===== src/rtl/lib_voq_tx_pkg.sv =====
// Shared types and helpers for the VOQ transmitter (lib_voq_tx).
// The packet format, one-hot VC decode and buffer width helpers live here.
package lib_voq_tx_pkg;

    typedef struct packed {
        logic [3:0]  tag;
        logic [11:0] payload;
    } packet_t;

    // Widest VC fan-out the one-hot helper can produce.
    localparam int MAX_VC = 32;

    function automatic int ptr_w(input int depth);
        return (depth > 1) ? $clog2(depth) : 1;
    endfunction

    function automatic int cnt_w(input int depth);
        return $clog2(depth) + 1;
    endfunction

    // VC idx maps to bit idx counting from the left (bit 0 = VC 0).
    function automatic logic [0:MAX_VC-1] onehot_msb(input int unsigned idx, input int unsigned m);
        logic [0:MAX_VC-1] v;
        v = '0;
        if (idx < m && idx < MAX_VC) v[idx[4:0]] = 1'b1;
        return v;
    endfunction

endpackage


===== src/rtl/lib_voq_tx_buf.sv =====
// Circular packet buffer with registered first-word-fall-through head.
// The head registers hold their last value when the buffer drains.
module lib_voq_tx_buf
    import lib_voq_tx_pkg::*;
#(
    parameter int DEPTH = 4,
    parameter int DW = 2,
    localparam int PW = ptr_w(DEPTH),
    localparam int CW = cnt_w(DEPTH)
) (
    input  logic          clk,
    input  logic          reset,
    input  logic          push,
    input  logic          pop,
    input  packet_t       wr_data,
    input  logic [DW-1:0] wr_dest,
    output packet_t       head_data,
    output logic [DW-1:0] head_dest,
    output logic          head_val,
    output logic [CW-1:0] count_next
);

    packet_t       mem_data [DEPTH];
    logic [DW-1:0] mem_dest [DEPTH];
    logic [PW-1:0] rd_ptr;
    logic [PW-1:0] wr_ptr;
    logic [PW-1:0] rd_ptr_next;
    logic [CW-1:0] count;
    logic [CW-1:0] remain;

    always_comb begin
        rd_ptr_next = pop ? rd_ptr + 1'b1 : rd_ptr;
        remain      = pop ? count - 1'b1 : count;
        count_next  = push ? remain + 1'b1 : remain;
    end

    always_ff @(posedge clk) begin
        if (push) begin
            mem_data[wr_ptr] <= wr_data;
            mem_dest[wr_ptr] <= wr_dest;
        end
    end

    // The next head is an older entry if any survive the pop, else the word being written.
    always_ff @(posedge clk) begin
        if (reset) begin
            rd_ptr    <= '0;
            wr_ptr    <= '0;
            count     <= '0;
            head_val  <= 1'b0;
            head_data <= '0;
            head_dest <= '0;
        end else begin
            if (push) wr_ptr <= wr_ptr + 1'b1;
            rd_ptr   <= rd_ptr_next;
            count    <= count_next;
            head_val <= (count_next != '0);
            if (remain != '0) begin
                head_data <= mem_data[rd_ptr_next];
                head_dest <= mem_dest[rd_ptr_next];
            end else if (push) begin
                head_data <= wr_data;
                head_dest <= wr_dest;
            end
        end
    end

endmodule


===== src/rtl/lib_voq_tx.sv =====
// VOQ transmitter: buffers tagged packets, presents a one-hot VC valid, flags HOL stalls.
// Define LIB_VOQ_TX_STATS_EN to add per-VC transmit and drop counters.
module lib_voq_tx
    import lib_voq_tx_pkg::*;
#(
    parameter int M = 4,
    parameter int DEPTH = 4,
    parameter int STALL_LIMIT = 16,
    localparam int DW = (M > 1) ? $clog2(M) : 1
) (
    input  logic          clk,
    input  logic          reset,
    input  logic          ce,
    input  packet_t       i_data,
    input  logic          i_data_val,
    input  logic [DW-1:0] i_dest,
    output logic          o_en,
    output packet_t       o_data,
    output logic [0:M-1]  o_data_val,
    input  logic          i_en,
    output logic          o_stall
`ifdef LIB_VOQ_TX_STATS_EN
    ,
    output logic [0:M-1][15:0] o_tx_count,
    output logic [15:0]        o_drop_count
`endif
);

    localparam int CW = cnt_w(DEPTH);
    localparam int SW = $clog2(STALL_LIMIT + 1);

    // Handshake: a word moves on a ce edge only when its valid and the matching enable are both high.
    logic              dest_ok;
    logic              accept;
    logic              push;
    logic              pop;
    logic              head_val;
    logic [DW-1:0]     head_dest;
    logic [CW-1:0]     count_next;
    logic [SW-1:0]     stall_cnt;
    logic [SW-1:0]     stall_next;
    logic [0:MAX_VC-1] head_oh;
    logic              oh_unused;

    assign dest_ok = int'(i_dest) < M;
    assign accept  = ce & i_data_val & o_en;
    assign push    = accept & dest_ok;
    assign pop     = ce & head_val & i_en;

    lib_voq_tx_buf #(.DEPTH(DEPTH), .DW(DW)) u_buf (
        .clk        (clk),
        .reset      (reset),
        .push       (push),
        .pop        (pop),
        .wr_data    (i_data),
        .wr_dest    (i_dest),
        .head_data  (o_data),
        .head_dest  (head_dest),
        .head_val   (head_val),
        .count_next (count_next)
    );

    // Valid is decoded purely from registered head state; downstream ready depends on it.
    always_comb begin
        head_oh    = onehot_msb(32'(head_dest), M);
        o_data_val = head_val ? head_oh[0:M-1] : '0;
    end
    assign oh_unused = ^head_oh;

    always_comb begin
        stall_next = stall_cnt;
        if (!head_val || pop) stall_next = '0;
        else if (int'(stall_cnt) < STALL_LIMIT) stall_next = stall_cnt + 1'b1;
    end

    always_ff @(posedge clk) begin
        if (reset) begin
            o_en      <= 1'b0;
            stall_cnt <= '0;
            o_stall   <= 1'b0;
        end else if (ce) begin
            o_en      <= int'(count_next) < DEPTH;
            stall_cnt <= stall_next;
            o_stall   <= int'(stall_next) == STALL_LIMIT;
        end
    end

`ifdef LIB_VOQ_TX_STATS_EN
    always_ff @(posedge clk) begin
        if (reset) begin
            o_tx_count   <= '0;
            o_drop_count <= '0;
        end else begin
            for (int k = 0; k < M; k++) begin
                if (pop && int'(head_dest) == k && o_tx_count[k] != 16'hFFFF)
                    o_tx_count[k] <= o_tx_count[k] + 16'd1;
            end
            if (accept && !dest_ok && o_drop_count != 16'hFFFF)
                o_drop_count <= o_drop_count + 16'd1;
        end
    end
`endif

endmodule


===== config.mk =====
export PLATFORM = asap7
export DESIGN_NAME = lib_voq_tx
export DESIGN_NICKNAME = d
export VERILOG_FILES = /design/src/rtl/lib_voq_tx_pkg.sv /design/src/rtl/lib_voq_tx_buf.sv /design/src/rtl/lib_voq_tx.sv
export SDC_FILE = /design/constraint.sdc
export NUM_CORES = 1
export LEC_CHECK = 0
export ABC_AREA = 1
export BUFFER_PORTS_ARGS = -buffer_cell BUFx2_ASAP7_75t_R
export CORE_MARGIN = 1
export CORE_UTILIZATION = 40
export CORNER = BC
export DETAILED_ROUTE_END_ITERATION = 12
export PLACE_DENSITY_LB_ADDON = 0.1
export SLEW_MARGIN = 10
export SYNTH_ARGS = -nofsm -noshare
export SYNTH_HDL_FRONTEND = slang
export SYNTH_SLANG_ARGS = --single-unit

===== constraint.sdc =====
# times in ps, capacitances in fF
create_clock -name clk -period 260 [get_ports clk]
set_input_delay 52 -clock clk [delete_from_list [all_inputs] [get_ports clk]]
set_output_delay 52 -clock clk [all_outputs]
set_load 0.5 [all_outputs]

===== asap7_excerpts/config.mk =====
# Some lines of asap7/config.mk
# A value set with ?= is a default, which the design's own settings replace.
export DONT_USE_CELLS          = *x1p*_ASAP7* *xp*_ASAP7*
export DONT_USE_CELLS          += SDF* ICG*
export MIN_ROUTING_LAYER       ?= M2
export MIN_CLK_ROUTING_LAYER   ?= M4
export MAX_ROUTING_LAYER       ?= M7

===== asap7_excerpts/tech.lef =====
# Some lines of asap7/lef/asap7_tech_1x_201209.lef
LAYER M1
  TYPE ROUTING ;
  DIRECTION VERTICAL ;
  PITCH 0.036 ;
  WIDTH 0.018 ;
END M1
LAYER M2
  TYPE ROUTING ;
  DIRECTION HORIZONTAL ;
  WIDTH 0.018 ;
  PITCH 0.045 0.036 ;
END M2
LAYER M3
  TYPE ROUTING ;
  DIRECTION VERTICAL ;
  PITCH 0.036 ;
  WIDTH 0.018 ;
END M3
LAYER M4
  TYPE ROUTING ;
  DIRECTION HORIZONTAL ;
  PITCH 0.048 ;
  WIDTH 0.024 ;
END M4
LAYER M5
  TYPE ROUTING ;
  DIRECTION VERTICAL ;
  PITCH 0.048 ;
  WIDTH 0.024 ;
END M5
LAYER M6
  TYPE ROUTING ;
  DIRECTION HORIZONTAL ;
  PITCH 0.064 ;
  WIDTH 0.032 ;
END M6
LAYER M7
  TYPE ROUTING ;
  DIRECTION VERTICAL ;
  PITCH 0.064 ;
  WIDTH 0.032 ;
  TYPE ROUTING ;
  DIRECTION VERTICAL ;
END M7
# Some lines of asap7/lef/asap7sc7p5t_28_R_1x_220121a.lef
SITE asap7sc7p5t
  CLASS CORE ;
  SIZE 0.054 BY 0.270 ;
END asap7sc7p5t

===== asap7_excerpts/setRC.tcl =====
# Some lines of asap7/setRC.tcl
# Resistance in kohm and capacitance in fF, per um of wire. Final timing uses extracted values instead.
set_layer_rc -layer M2 -resistance 4.62311E-02 -capacitance 1.84542E-01
set_layer_rc -layer M3 -resistance 3.63251E-02 -capacitance 1.53955E-01
set_layer_rc -layer M4 -resistance 2.03083E-02 -capacitance 1.89434E-01
set_layer_rc -layer M5 -resistance 1.93005E-02 -capacitance 1.71593E-01
set_layer_rc -layer M6 -resistance 1.18619E-02 -capacitance 1.76146E-01
set_layer_rc -layer M7 -resistance 1.25311E-02 -capacitance 1.47030E-01
set_wire_rc -signal -resistance 3.23151E-02 -capacitance 1.73323E-01
set_wire_rc -clock -resistance 5.13971E-02 -capacitance 1.44549E-01

===== asap7_excerpts/cells.lib =====
/* Parts of the Liberty data used for synthesis and timing (excerpt, values as in the source).
   Cells: for some kinds of gate, the type with the most total area after synthesis of the first
   run. It also covers part of the worst setup path after layout of the first run. Some of that
   path's arcs have their delay table, in full. Further tables are examples, with their first few
   index points only. All files have the units and conditions of the first. Everything else is left
   out. */
/* asap7/lib/NLDM/asap7sc7p5t_AO_RVT_FF_nldm_211120.lib.gz */
library (asap7sc7p5t_AO_RVT_FF_nldm_211120) {
  delay_model : table_lookup;
  capacitive_load_unit (1,ff);
  leakage_power_unit : "1pW";
  time_unit : "1ps";
  voltage_unit : "1V";
  input_threshold_pct_fall : 50;
  input_threshold_pct_rise : 50;
  nom_temperature : 0;
  nom_voltage : 0.77;
  output_threshold_pct_fall : 50;
  output_threshold_pct_rise : 50;
  slew_lower_threshold_pct_fall : 10;
  slew_lower_threshold_pct_rise : 10;
  slew_upper_threshold_pct_fall : 90;
  slew_upper_threshold_pct_rise : 90;
  operating_conditions (PVT_0P77V_0C) {
    process : 1;
    temperature : 0;
    voltage : 0.77;
  }
  cell (AOI21x1_ASAP7_75t_R) {
    area : 0.11664;
    leakage_power () {
      value : 80.7926;
    }
    pin (Y) {
      direction : output;
      function : "(!A1 * !B) + (!A2 * !B)";
      max_capacitance : 23.04;
    }
    pin (A1) {
      direction : input;
      capacitance : 1.23979;
    }
    pin (A2) {
      direction : input;
      capacitance : 1.08977;
    }
    pin (B) {
      direction : input;
      capacitance : 1.24162;
    }
  }
}
/* asap7/lib/NLDM/asap7sc7p5t_INVBUF_RVT_FF_nldm_220122.lib.gz */
library (asap7sc7p5t_INVBUF_RVT_FF_nldm_211120) {
  lu_table_template (delay_template_7x7_x1) {
    variable_1 : input_net_transition;
    variable_2 : total_output_net_capacitance;
  }
  cell (INVx1_ASAP7_75t_R) {
    area : 0.04374;
    pin (Y) {
      direction : output;
      function : "!A";
      max_capacitance : 46.08;
      timing () {
        related_pin : "A";
        timing_sense : negative_unate;
        timing_type : combinational;
        cell_rise (delay_template_7x7_x1) {
          index_1 ("5, 10, 20, 40, 80, 160, 320");
          index_2 ("0.72, 1.44, 2.88, 5.76, 11.52, 23.04, 46.08");
          values ( \
            "5.14806, 7.10554, 10.9386, 18.4988, 33.611, 63.8098, 124.057", \
            "6.61307, 8.77241, 12.5882, 20.1878, 35.2695, 65.3812, 125.717", \
            "8.68634, 11.5546, 16.0743, 23.6779, 38.7117, 68.7532, 129.057", \
            "11.5826, 15.3862, 21.4407, 30.6086, 45.8807, 76.0423, 136.01", \
            "15.5679, 20.7902, 28.861, 41.2033, 59.6935, 89.9615, 149.886", \
            "21.3729, 28.3053, 39.0587, 55.8996, 80.5968, 117.616, 178.899", \
            "30.1036, 39.2435, 53.6985, 75.924, 109.691, 159.007, 233.942" \
          );
        }
      }
    }
    pin (A) {
      direction : input;
      capacitance : 0.683716;
    }
  }
}
/* asap7/lib/NLDM/asap7sc7p5t_OA_RVT_FF_nldm_211120.lib.gz */
library (asap7sc7p5t_OA_RVT_FF_nldm_211120) {
  cell (OAI21x1_ASAP7_75t_R) {
    area : 0.11664;
    leakage_power () {
      value : 91.5746;
    }
    pin (Y) {
      direction : output;
      function : "(!A1 * !A2) + (!B)";
      max_capacitance : 46.08;
    }
    pin (A1) {
      direction : input;
      capacitance : 1.23921;
    }
    pin (A2) {
      direction : input;
      capacitance : 1.07892;
    }
    pin (B) {
      direction : input;
      capacitance : 1.37889;
    }
  }
}
/* asap7/lib/NLDM/asap7sc7p5t_SIMPLE_RVT_FF_nldm_211120.lib.gz */
library (asap7sc7p5t_SIMPLE_RVT_FF_nldm_250407) {
  lu_table_template (delay_template_7x7) {
    variable_1 : input_net_transition;
    variable_2 : total_output_net_capacitance;
  }
  power_lut_template (power_template_7x7) {
    variable_1 : input_transition_time;
    variable_2 : total_output_net_capacitance;
  }
  cell (AND3x1_ASAP7_75t_R) {
    area : 0.08748;
    pin (Y) {
      direction : output;
      function : "(A * B * C)";
      max_capacitance : 46.08;
      timing () {
        related_pin : "A";
        timing_sense : positive_unate;
        timing_type : combinational;
        cell_rise (delay_template_7x7) {
          index_1 ("5, 10, 20, 40, 80, 160, 320");
          index_2 ("0.72, 1.44, 2.88, 5.76, 11.52, 23.04, 46.08");
          values ( \
            "16.0344, 18.6404, 23.0903, 31.0843, 46.3355, 76.5464, 136.823", \
            "17.3127, 19.9042, 24.3472, 32.3537, 47.6155, 77.8285, 138.107", \
            "19.8466, 22.4517, 26.9087, 34.9106, 50.1874, 80.3965, 140.697", \
            "23.2598, 25.891, 30.4629, 38.6268, 53.9673, 84.1819, 144.492", \
            "28.0943, 30.7526, 35.2763, 43.4149, 58.9087, 89.3045, 149.595", \
            "34.8629, 37.6854, 42.2992, 50.426, 65.7889, 96.2693, 156.899", \
            "44.3464, 47.5245, 52.4611, 60.7998, 76.2058, 106.644, 167.15" \
          );
        }
      }
    }
    pin (A) {
      direction : input;
      capacitance : 0.653322;
    }
    pin (B) {
      direction : input;
      capacitance : 0.612447;
    }
    pin (C) {
      direction : input;
      capacitance : 0.645417;
    }
  }
  cell (NAND3x1_ASAP7_75t_R) {
    area : 0.16038;
    cell_leakage_power : 109.163;
    leakage_power () {
      value : 109.163;
    }
    pin (Y) {
      direction : output;
      function : "(!A) + (!B) + (!C)";
      max_capacitance : 46.08;
    }
    pin (A) {
      direction : input;
      capacitance : 1.42068;
    }
    pin (B) {
      direction : input;
      capacitance : 1.38196;
    }
    pin (C) {
      direction : input;
      capacitance : 1.33341;
    }
  }
  cell (NOR2x1_ASAP7_75t_R) {
    area : 0.08748;
    cell_leakage_power : 45.8729;
    leakage_power () {
      value : 45.8729;
    }
    pin (Y) {
      direction : output;
      function : "(!A * !B)";
      max_capacitance : 46.08;
      internal_power () {
        related_pin : "B";
        rise_power (power_template_7x7) {
          index_1 ("5, 10");
          index_2 ("0.72, 1.44");
          values ( \
            "0.582777, 0.596245", \
            "0.567803, 0.578972" \
          );
        }
      }
    }
    pin (A) {
      direction : input;
      capacitance : 1.08944;
    }
    pin (B) {
      direction : input;
      capacitance : 1.10419;
    }
  }
}
/* asap7/lib/NLDM/asap7sc7p5t_SEQ_RVT_FF_nldm_220123.lib */
library (asap7sc7p5t_SEQ_RVT_FF_nldm_220123) {
  lu_table_template (delay_template_7x7) {
    variable_1 : input_net_transition;
    variable_2 : total_output_net_capacitance;
  }
  power_lut_template (passive_power_template_7x1) {
    variable_1 : input_transition_time;
  }
  cell (DFFHQNx1_ASAP7_75t_R) {
    area : 0.2916;
    leakage_power () {
      value : 150.698;
    }
    pin (QN) {
      direction : output;
      function : "IQN";
      max_capacitance : 46.08;
      timing () {
        related_pin : "CLK";
        timing_sense : non_unate;
        timing_type : rising_edge;
        cell_fall (delay_template_7x7) {
          index_1 ("5, 10, 20, 40, 80, 160, 320");
          index_2 ("0.72, 1.44, 2.88, 5.76, 11.52, 23.04, 46.08");
          values ( \
            "32.221, 35.789, 41.5655, 50.4255, 65.2031, 92.4605, 145.878", \
            "33.746, 37.3171, 43.095, 51.954, 66.7169, 93.9906, 147.409", \
            "36.461, 40.0331, 45.8049, 54.6668, 69.46, 96.7046, 150.123", \
            "40.3932, 43.9543, 49.7248, 58.5865, 73.3693, 100.627, 154.045", \
            "45.564, 49.1282, 54.8955, 63.7651, 78.5317, 105.809, 159.231", \
            "52.3004, 55.8437, 61.6145, 70.4879, 85.2735, 112.537, 165.966", \
            "60.604, 64.1543, 69.9242, 78.7897, 93.5819, 120.861, 174.31" \
          );
        }
      }
    }
    pin (CLK) {
      direction : input;
      capacitance : 0.52201;
      internal_power () {
        when : "(!D * !QN)";
        fall_power (passive_power_template_7x1) {
          index_1 ("5, 10");
          values ( \
            "0.729938, 0.724046" \
          );
        }
      }
    }
    pin (D) {
      direction : input;
      capacitance : 0.62135;
    }
    ff (IQN,IQNN) {
      clocked_on : "CLK";
      next_state : "!D";
    }
  }
}

### Cells and area after synthesis of the first run, for the excerpt's cell types

Instances and area:

| cell | number | area (sq um) |
|---|---|---|
| DFFHQNx1 | 105 | 30.618 |
| NOR2x1 | 97 | 8.486 |
| OAI21x1 | 70 | 8.165 |
| AOI21x1 | 66 | 7.698 |
| NAND3x1 | 38 | 6.094 |
| INVx1 | 129 | 5.642 |
| AND3x1 | 10 | 0.875 |
| types not in the excerpt (23) | 200 | 21.039 |
| all cells | 715 | 88.617 |

### Slew, load and delay along the final worst setup path of the first run

Extracted parasitics: loads include the wires, and delays are computed at the effective capacitance, not at the whole load.

| launch | value |
|---|---|
| path type | register to output |
| clock arrival at the launching flip-flop | 49.2 ps |

Arcs:

| cell | timing arc | transitions | input wire delay (ps) | input slew (ps) | fanout | output load (fF) | arc delay (ps) | output arrival (ps) |
|---|---|---|---|---|---|---|---|---|
| DFFHQNx1 | CLK->QN | rise->fall | 0.0 | 22.3 | 2 | 1.58 | 41.0 | 90.2 |
| INVx1 | A->Y | fall->rise | 0.0 | 18.1 | 7 | 6.79 | 25.2 | 115.5 |
| AND3x1 | A->Y | rise->rise | 0.5 | 44.5 | 1 | 0.68 | 23.7 | 139.7 |
| BUFx2 | A->Y | rise->rise | 0.1 | 9.4 | 1 | 0.76 | 13.1 | 152.8 |

| end of the path | value |
|---|---|
| data arrival time | 152.9 ps |
| required time | 208.0 ps |
| setup slack | 55.1 ps |

==> flow_summary.yaml, run 1 <==
pwr:
  powerDensity_mw_per_mm2: 16750
  power_mw: 1.569
  cellLeakagePower_nw: 55.09
  irDropWorstVdd_uv: 4805
sta:
  hold_viol_final: 0
  relSlewSlack_pct: 67.80
  fin_setup_tns_ps: 0
  fmax_mhz: 4881
  clock_skew_ps: 3.471
  fin_worst_hold_slack_ps: 16.81
  drv_slew: 0
  rsz0062_at_grt: "false"
  tightest_slew_ps: 103.0
  final.min_clock_period_ps: 204.9
  min_period_over_period_pct: 78.81
  setup_violations: 0
setup_path:
  cp.depth: 3
  startpoint_type: "register"
  rr_worst_depth: 8
  worstSetupEndpointType: "primary output"
  cp_slowest_cell: "DFFHQNx1"
  timing.rr.end: "u_buf.head_data[7]"
  crit_chain: "INVx1, AND3x1, BUFx2"
  cp-endpoint: "o_data_val[1]"
  crit_type: "register to primary output"
  path_max_fanout: 7
  critPathArrivalTime_ps: 153
  max_stage_delay_ps: 41
  r2r-start: "u_buf.head_val"
  critPathRequiredTime_ps: 208
  cpLargestDelayFamily: "flip-flops"
  r2r_slack_ps: 56
  path_buf_inv: 2
  startpoint: "u_buf.head_val"
die:
  fp-row-count: 54
  boundaryPins: 45
  die_area_um2: 285.1
  core-area_um2: 216.5
  die_w_um: 16.88
  fp.dieH_um: 16.88
  start_util_pct: 40.93
routing:
  wire_per_inst_um: 1.978
  ant_nets: 0
  first_pass_iters: 3
  num_vias: 5668
  routed_wl_um: 1703
  via_per_inst: 6.583
  drt_iter0_drc: 125
  drc: 0
grt:
  first_global_vias: 5268
  grt_pass1_wl_um: 2688
  grt-ovfl-total: 0
  grt_max_degree: 41
  track_usage_pct: 7.445
cts:
  cts_sinks: 105
  cts_tree: "built"
  hold_buffers: 0
  cts_root_buf: "BUFx4"
  ctsResizeCount: 0
  cts.htree.levels: 3
  clock_latency_ps: 50
  clk_path_buf_depth: 2
  tritoncts.num_buffers: 9
  cts_setup_buffers: 0
  clk_pin_slew_ps: 23
logic_synthesis:
  synthXorXnorAreaFrac_pct: 1.086
  yosysTopAreaCellShare_pct: 34.55
  ys.flop_type: "DFFHQNx1"
  synth_top_cells_by_count: "INVx1, DFFHQNx1, NOR2x1"
  synthSimpleGateAreaFrac_pct: 23.17
  synth_seq_cells: 105
  ys_seq_area_share_pct: 34.55
  ys_async_sr_fraction_pct: 0
  synth_compound_area_share_pct: 27.97
  avgSynthCellArea_um2: 0.1239
  synth_comb_area_leader: "compound AO/OA/AOI/OAI gates"
  yosys-top-cells-area: "DFFHQNx1, NOR2x1, OAI21x1"
  syn_nets: 738
  synth_adder_area_share_pct: 0
  postSynthCellCount: 715
  synth_area_leader_cell: "DFFHQNx1"
  yosysMostFrequentCell: "INVx1"
  synth.distinct_cells: 30
  yosys_warnings: 1
  syn_area_um2: 88.62
placed_design:
  port_buffers: 44
  hpwl_um: 1122
  dpl-instance-area_um2: 91.52
  routabilityCongestion: 0.5366
final_layout:
  diodes: 0
  design_area_um2: 93.65
  final_nets: 771
  area_growth_pct: 5.676
  drive_above_1_share_pct: 16.07
hold_path:
  hold_path_class: "input port to register"
outcome:
  status: "complete, no violations"
flow_run:
  drv_cap: 0
how the worst min path moves through the flow:
stage                     from         endpoint  slack (ps)  cells after the start
6_report                 reset          o_stall          17                      2
2_1_floorplan  u_buf.wr_ptr[0]  u_buf.wr_ptr[0]          44                      2
5_1_grt                  reset          o_stall          14                      2
3_3_place_gp           o_stall          o_stall          45                      3
3_5_place_dp           o_stall          o_stall          46                      3
4_1_cts                  reset          o_stall          15                      2
report_power, final:
group          internal, mW  switching (mW)  total, mW
clock network         0.168           0.212      0.380
registers             0.729          0.0262      0.755
logic                 0.176           0.257      0.433
kinds of logic after synthesis:
kind of cell / Yosys count
AND/OR/NAND/NOR: 195
buffers and inverters: 175
XOR/XNOR: 6
flip-flops: 105
AO/OA/AOI/OAI: 234
metal layers:
layer	up-vias	wire length [um]	part of all wire (%)	track usage, %
M5	0	35	2.1	1.915
M1	2332	-	-	-
M6	0	0	0	0
M2	3147	765	45	17.48
M3	157	834	49	15.28
M4	32	68	4.0	1.435
M7	-	0	0	0
layout make-up:
class | count | area [um^2]
Fill cell | 1119 | 122.9
Sequential cell | 105 | 30.62
Tap cell | 108 | 3.149
Timing Repair Buffer | 66 | 5.715
Clock buffer | 14 | 1.735
Multi-Input combinational cell | 435 | 46.28
Clock inverter | 2 | 0.3937
Inverter | 131 | 5.759
placed cells by master (no fill, tap or decap), drive strengths merged:
| cell | instances |
|---|---|
| DFFHQN | 105 |
| NOR3 | 3 |
| XOR2 | 4 |
| NOR2 | 98 |
| OAI22 | 1 |
| OR5 | 2 |
| AND2 | 7 |
| OA21 | 18 |
| INV | 132 |
| AND3 | 10 |
| BUF | 80 |
| AOI21 | 66 |
| CKINVDC | 1 |
| NAND3 | 38 |
| NAND2 | 37 |
| XNOR2 | 2 |
| OAI21 | 70 |
| AO21 | 78 |
| AO32 | 1 |
sequential cells by signal, indices dropped and copies added (netlist names):
| register | cells |
|---|---|
| u_buf.head_data | 16 |
| u_buf.rd_ptr | 2 |
| o_stall | 1 |
| u_buf.mem_dest | 8 |
| stall_cnt | 5 |
| u_buf.count | 3 |
| o_en | 1 |
| u_buf.wr_ptr | 2 |
| u_buf.head_dest | 2 |
| u_buf.mem_data | 64 |
| u_buf.head_val | 1 |
through the flow:
step,utilization [%],setup slack [ps],std cells
global route,43.25,45.51,861
global placement,42.27,31.24,845
floorplan,-,35.82,715
finish,43.25,55.10,861
detailed placement,42.27,28.38,845
CTS,43.25,52.80,861
(Power assumes the default switching activity.)
==> run 2: changes to the inputs <==
==> constraint.sdc (replaced) <==
# times in ps, capacitances in fF
create_clock -name clk -period 210 [get_ports clk]
set_input_delay 42 -clock clk [delete_from_list [all_inputs] [get_ports clk]]
set_output_delay 42 -clock clk [all_outputs]
set_load 0.5 [all_outputs]
==> flow_summary.yaml, run 2 (synthesized netlist as in run 1, its figures left out) <==
outcome:
  status: "complete, no violations"
placed_design:
  hpwl_um: 1182
  port_buffers: 44
  routabilityCongestion: 0.5360
  dpl-instance-area_um2: 93.57
  placedCellCount: 861
sta:
  final.min_clock_period_ps: 200.4
  fmax_mhz: 4991
  rsz0062_at_grt: "false"
  clock_skew_ps: 3.693
  min_period_over_period_pct: 95.42
  tightest_slew_ps: 68.90
  relSlewSlack_pct: 78.47
  drv_slew: 0
  hold_viol_final: 0
  setup_violations: 0
setup_path:
  crit_type: "register to primary output"
  r2r_slack_ps: 19
  timing.rr.end: "u_buf.head_data[8]"
  cp-endpoint: "o_data_val[1]"
  critPathArrivalTime_ps: 158
  critPathRequiredTime_ps: 168
  path_max_fanout: 6
  rr_worst_depth: 8
  startpoint_type: "register"
  r2r-start: "u_buf.head_val"
  startpoint: "u_buf.head_val"
  worstSetupEndpointType: "primary output"
cts:
  cts_root_buf: "BUFx4"
  cts.htree.levels: 3
  cts_setup_buffers: 0
  tritoncts.num_buffers: 9
  cts_sinks: 105
  ctsResizeCount: 0
  clk_path_buf_depth: 2
  clk_pin_slew_ps: 23
  cts_tree: "built"
  clock_latency_ps: 51
  hold_buffers: 0
routing:
  drc: 0
  ant_nets: 0
  wire_per_inst_um: 1.903
  via_per_inst: 6.463
  routed_wl_um: 1667
  drt_iter0_drc: 102
  first_pass_iters: 3
  num_vias: 5662
pwr:
  sw_frac_of_total_pct: 30.34
  p_switching_mw: 0.6181
  p_comb_share_pct: 26.9
  seqPwrFrac_pct: 45.9
  cellLeakagePower_nw: 58.60
  powerDensity_mw_per_mm2: 21240
  clock_power_share_pct: 27.2
  power_mw: 2.037
  irDropWorstVdd_uv: 5091
  intPower_mw: 1.419
grt:
  first_global_vias: 5407
  track_usage_pct: 7.495
  grt_max_degree: 25
  grt_pass1_wl_um: 2713
  grt-ovfl-total: 0
die:
  die_w_um: 16.88
  boundaryPins: 45
  fp.dieH_um: 16.88
  fp-row-count: 54
  die_area_um2: 285.1
  core-area_um2: 216.5
  start_util_pct: 40.93
final_layout:
  largest_reg_flops: 64
  design_area_um2: 95.94
  diodes: 0
  final_common_cell: "INVx1"
  top_regs: "u_buf.mem_data x64, u_buf.head_data x16, u_buf.mem_dest x8"
  final_nets: 787
  mostFrequentLayoutCells: "INVx1, DFFHQNx1, NOR2x1"
  instances_no_fill: 876
  area_growth_pct: 8.260
  fillers: 1155
  top_register: "u_buf.mem_data"
  drive_above_1_share_pct: 17.84
flow_run:
  drv_cap: 0
hold_path:
  hold_path_class: "input port to register"
==> run 2: how the worst min path moves through the flow <==
stage / from / cells past startpoint / slack, ps / end
global route: reset / 2 / 4 / o_stall
global placement: o_stall / 3 / 45 / o_stall
finish: reset / 2 / 7 / o_stall
detailed placement: u_buf.wr_ptr[0] / 2 / 46 / u_buf.wr_ptr[0]
CTS: reset / 2 / 5 / o_stall
floorplan: u_buf.wr_ptr[0] / 2 / 44 / u_buf.wr_ptr[0]
==> run 2: area by class of cell <==
| cell class | count | area (um^2) | share of cell area [%] |
|---|---|---|---|
| clock buffer | 14 | 2.260 | 2.356 |
| clock inverter | 1 | 0.1021 | 0.1064 |
| inverter | 131 | 5.759 | 6.003 |
| multi-input combinational | 435 | 46.41 | 48.37 |
| sequential | 105 | 30.62 | 31.91 |
| tap | 108 | 3.149 | 3.283 |
| timing repair buffer | 82 | 7.640 | 7.964 |
==> run 2: per-layer routing <==
metal  track usage, %  vias up  routed length (um)
M1                  -     2362                   -
M2              17.73     3121                 742
M3              15.04      144                 811
M4              1.573       35                  71
M5              2.086        0                  40
M6                  0        0                   0
M7                  0        -                   0
==> run 2: critical path, stage by stage (launching register included) <==
cell	delay, ps
DFFHQNx1	43
INVx1	13
BUFx3	19
AND3x1	19
BUFx2	13
==> run 2: stage by stage <==
| step | worst slack (ps) | hold WS [ps] | TNS, ps | util [%] |
|---|---|---|---|---|
| global route | 2.575 | 3.612 | 0 | 44.31 |
| detailed placement | -3.267 | 45.90 | -15.11 | 43.22 |
| CTS | 7.085 | 5.021 | 0 | 44.31 |
| finish | 9.619 | 6.969 | 0 | 44.31 |
| global placement | -0.4906 | 45.45 | -0.8100 | 43.22 |
| floorplan | -3.457 | 44.12 | -53.53 | - |
==> run 2: power by group through the flow <==
stage | Combinational, mW | Sequential (mW) | Clock [mW]
floorplan | 0.496 | 0.963 | 0
global placement | 0.549 | 0.966 | 0
detailed placement | 0.552 | 0.967 | 0
CTS | 0.554 | 0.936 | 0.562
global route | 0.581 | 0.940 | 0.582
finish | 0.549 | 0.935 | 0.554
==> run 3: changes to the inputs <==
--- a/config.mk
+++ b/config.mk
@@ -5,12 +5,11 @@
 export SDC_FILE = /design/constraint.sdc
 export NUM_CORES = 1
 export LEC_CHECK = 0
-export ABC_AREA = 1
-export BUFFER_PORTS_ARGS = -buffer_cell BUFx2_ASAP7_75t_R
 export CORE_MARGIN = 1
 export CORE_UTILIZATION = 40
 export CORNER = BC
 export DETAILED_ROUTE_END_ITERATION = 12
+export DONT_BUFFER_PORTS = 1
 export PLACE_DENSITY_LB_ADDON = 0.1
 export SLEW_MARGIN = 10
 export SYNTH_ARGS = -nofsm -noshare
==> flow_summary.yaml, run 3 <==
grt:
  grt_max_degree: 33
  first_global_vias: 4877
  grtUsagem2_pct: 18.99
  grt-busiest-layer: "M2"
  grt-ovfl-total: 0
  m3_usage_pct: 16.24
  grt_pass1_wl_um: 2541
  m4_usage_pct: 2.560
  track_usage_pct: 8.150
sta:
  fmax_mhz: 4968
  final.min_clock_period_ps: 201.3
  relSlewSlack_pct: 66.24
  worst_slack_ps: 8.700
  drv_slew: 0
  rsz0062_at_grt: "false"
  hold_viol_final: 0
  clock_skew_ps: 4.113
  fin_setup_tns_ps: 0
  setup_violations: 0
  min_period_over_period_pct: 95.86
  tightest_slew_ps: 108.0
placed_design:
  dpl-instance-area_um2: 77.30
  routabilityCongestion: 0.5539
  hpwl_um: 1021
  port_buffers: 0
  pre_cts_ws_ps: 15.23
setup_path:
  path_max_fanout: 18
  crit_chain: "BUFx3, OR4x1, AO21x2, OA211x2, AOI211x1"
  cpLargestDelayFamily: "compound AO/OA/AOI/OAI gates"
  cp_slowest_cell: "DFFHQNx1"
  crit_type: "register to register"
  worstSetupEndpointType: "register"
  path_buf_inv: 1
  critPathArrivalTime_ps: 239
  startpoint_type: "register"
  max_stage_delay_ps: 43
  critPathRequiredTime_ps: 247
logic_synthesis:
  yosys_warnings: 1
  postSynthCellCount: 582
  yosysTopAreaCellShare_pct: 40.18
  ys_async_sr_fraction_pct: 0
  syn_nets: 605
  ys.flop_type: "DFFHQNx1"
  ys_seq_area_share_pct: 40.18
  synth_area_leader_cell: "DFFHQNx1"
  synth_top_cells_by_count: "DFFHQNx1, INVx1, NOR2x1"
  synth_seq_cells: 105
  yosys-top-cells-area: "DFFHQNx1, NOR2x1, AO21x1"
  avgSynthCellArea_um2: 0.1309
  syn_area_um2: 76.20
  synth.distinct_cells: 37
  yosysMostFrequentCell: "DFFHQNx1"
flow_run:
  drv_cap: 0
die:
  die_area_um2: 249.7
  start_util_pct: 40.99
  core-area_um2: 185.9
  boundaryPins: 45
  fp.dieH_um: 15.80
  die_w_um: 15.80
  fp-row-count: 50
routing:
  wire_per_inst_um: 2.370
  via_per_inst: 7.574
  ant_nets: 0
  first_pass_iters: 4
  drt_iter0_drc: 159
  routed_wl_um: 1652
  drc: 0
  num_vias: 5279
final_layout:
  diodes: 0
  mostFrequentLayoutCells: "DFFHQNx1, INVx1, NOR2x1"
  largest_reg_flops: 64
  final_nets: 615
  design_area_um2: 80.80
  area_growth_pct: 6.047
  top_regs: "u_buf.mem_data x64, u_buf.head_data x16, u_buf.mem_dest x8"
  post-route-util_pct: 43.47
  final_common_cell: "DFFHQNx1"
  top_register: "u_buf.mem_data"
  drive_above_1_share_pct: 26.97
hold_path:
  hold_path_class: "input port to register"
pwr:
  cellLeakagePower_nw: 48.19
  powerDensity_mw_per_mm2: 25290
  irDropWorstVdd_uv: 6172
  power_mw: 2.043
cts:
  clk_pin_slew_ps: 24
  cts.htree.levels: 3
  cts_sinks: 105
  cts_root_buf: "BUFx4"
  clock_latency_ps: 50
  cts_setup_buffers: 0
  clk_path_buf_depth: 2
  tritoncts.num_buffers: 9
  cts_tree: "built"
outcome:
  status: "complete, no violations"
==> run 3: cell count changes in the layout (fill, tap and decap cells not counted), sizes merged, moves of 21 or more <==
cell / previous run / this run
OR4: 0 / 21
BUF: 96 / 61
NAND3: 38 / 0
NOR2: 98 / 59
INV: 132 / 71
OA211: 0 / 40
OAI21: 70 / 1
AOI21: 66 / 2
==> run 3: path summary, 6_finish.rpt <==
kind                             start                    to  slack (ps)  depth (start not counted)
setup / recovery        u_buf.head_val    u_buf.head_data[7]           9                          5
hold / removal                      ce               o_stall           3                          2
setup reg to reg        u_buf.head_val    u_buf.head_data[7]           9                          5
hold reg to reg   u_buf.mem_data[3][9]  u_buf.mem_data[3][9]          45                          2
==> run 3: final cells by class <==
| cell class | count | area, um^2 |
|---|---|---|
| clock buffers | 16 | 2.041 |
| flip-flops and latches | 105 | 30.62 |
| well taps | 100 | 2.916 |
| inverters | 71 | 3.237 |
| multi-input cells | 360 | 38.00 |
| fillers | 946 | 105.1 |
| repair buffers | 45 | 3.995 |
==> run 3: logic make-up (layout without fill, tap and decap cells) <==
kind of cell | Yosys count | count (layout) | share of synthesized area, %
flops | 105 | 105 | 40.18
xor+xnor | 5 | 5 | 1.052
compound gates | 183 | 183 | 28.17
simple gates | 172 | 172 | 20.65
buf+inv | 117 | 132 | 9.950
==> run 3: through the flow <==
stage	hold WS, ps	instances
2_1_floorplan	42.97	582
3_3_place_gp	42.40	661
3_5_place_dp	41.46	661
4_1_cts	0.6121	697
5_1_grt	2.304	697
6_report	3.485	697
==> run 3: worst register-to-register path, stage delays in order, from the launching register on <==
cell      delay [ps]
DFFHQNx1          43
BUFx3             23
OR4x1             32
AO21x2            37
OA211x2           45
AOI211x1          11
==> run 3: repair_timing <==
| item | in CTS | in global routing |
|---|---|---|
| hold buffers | 20 | 0 |
| resized for setup | 0 | 0 |
| endpoints found under the hold margin | 95 | 0 |
| endpoints found under the setup margin | 0 | 0 |
==> run 3: layer usage <==
layer,up-vias,wire (um)
M7,-,0
M2,2934,695
M6,0,0
M5,0,37
M3,270,787
M1,2038,-
M4,37,130
==> run 3: report_power, final <==
| part | switching (mW) | leakage, nW | internal [mW] |
|---|---|---|---|
| clock network | 0.251 | 1.67 | 0.239 |
| registers | 0.0870 | 15.2 | 0.949 |
| logic | 0.234 | 31.3 | 0.283 |
| total | 0.572 | 48.2 | 1.47 |
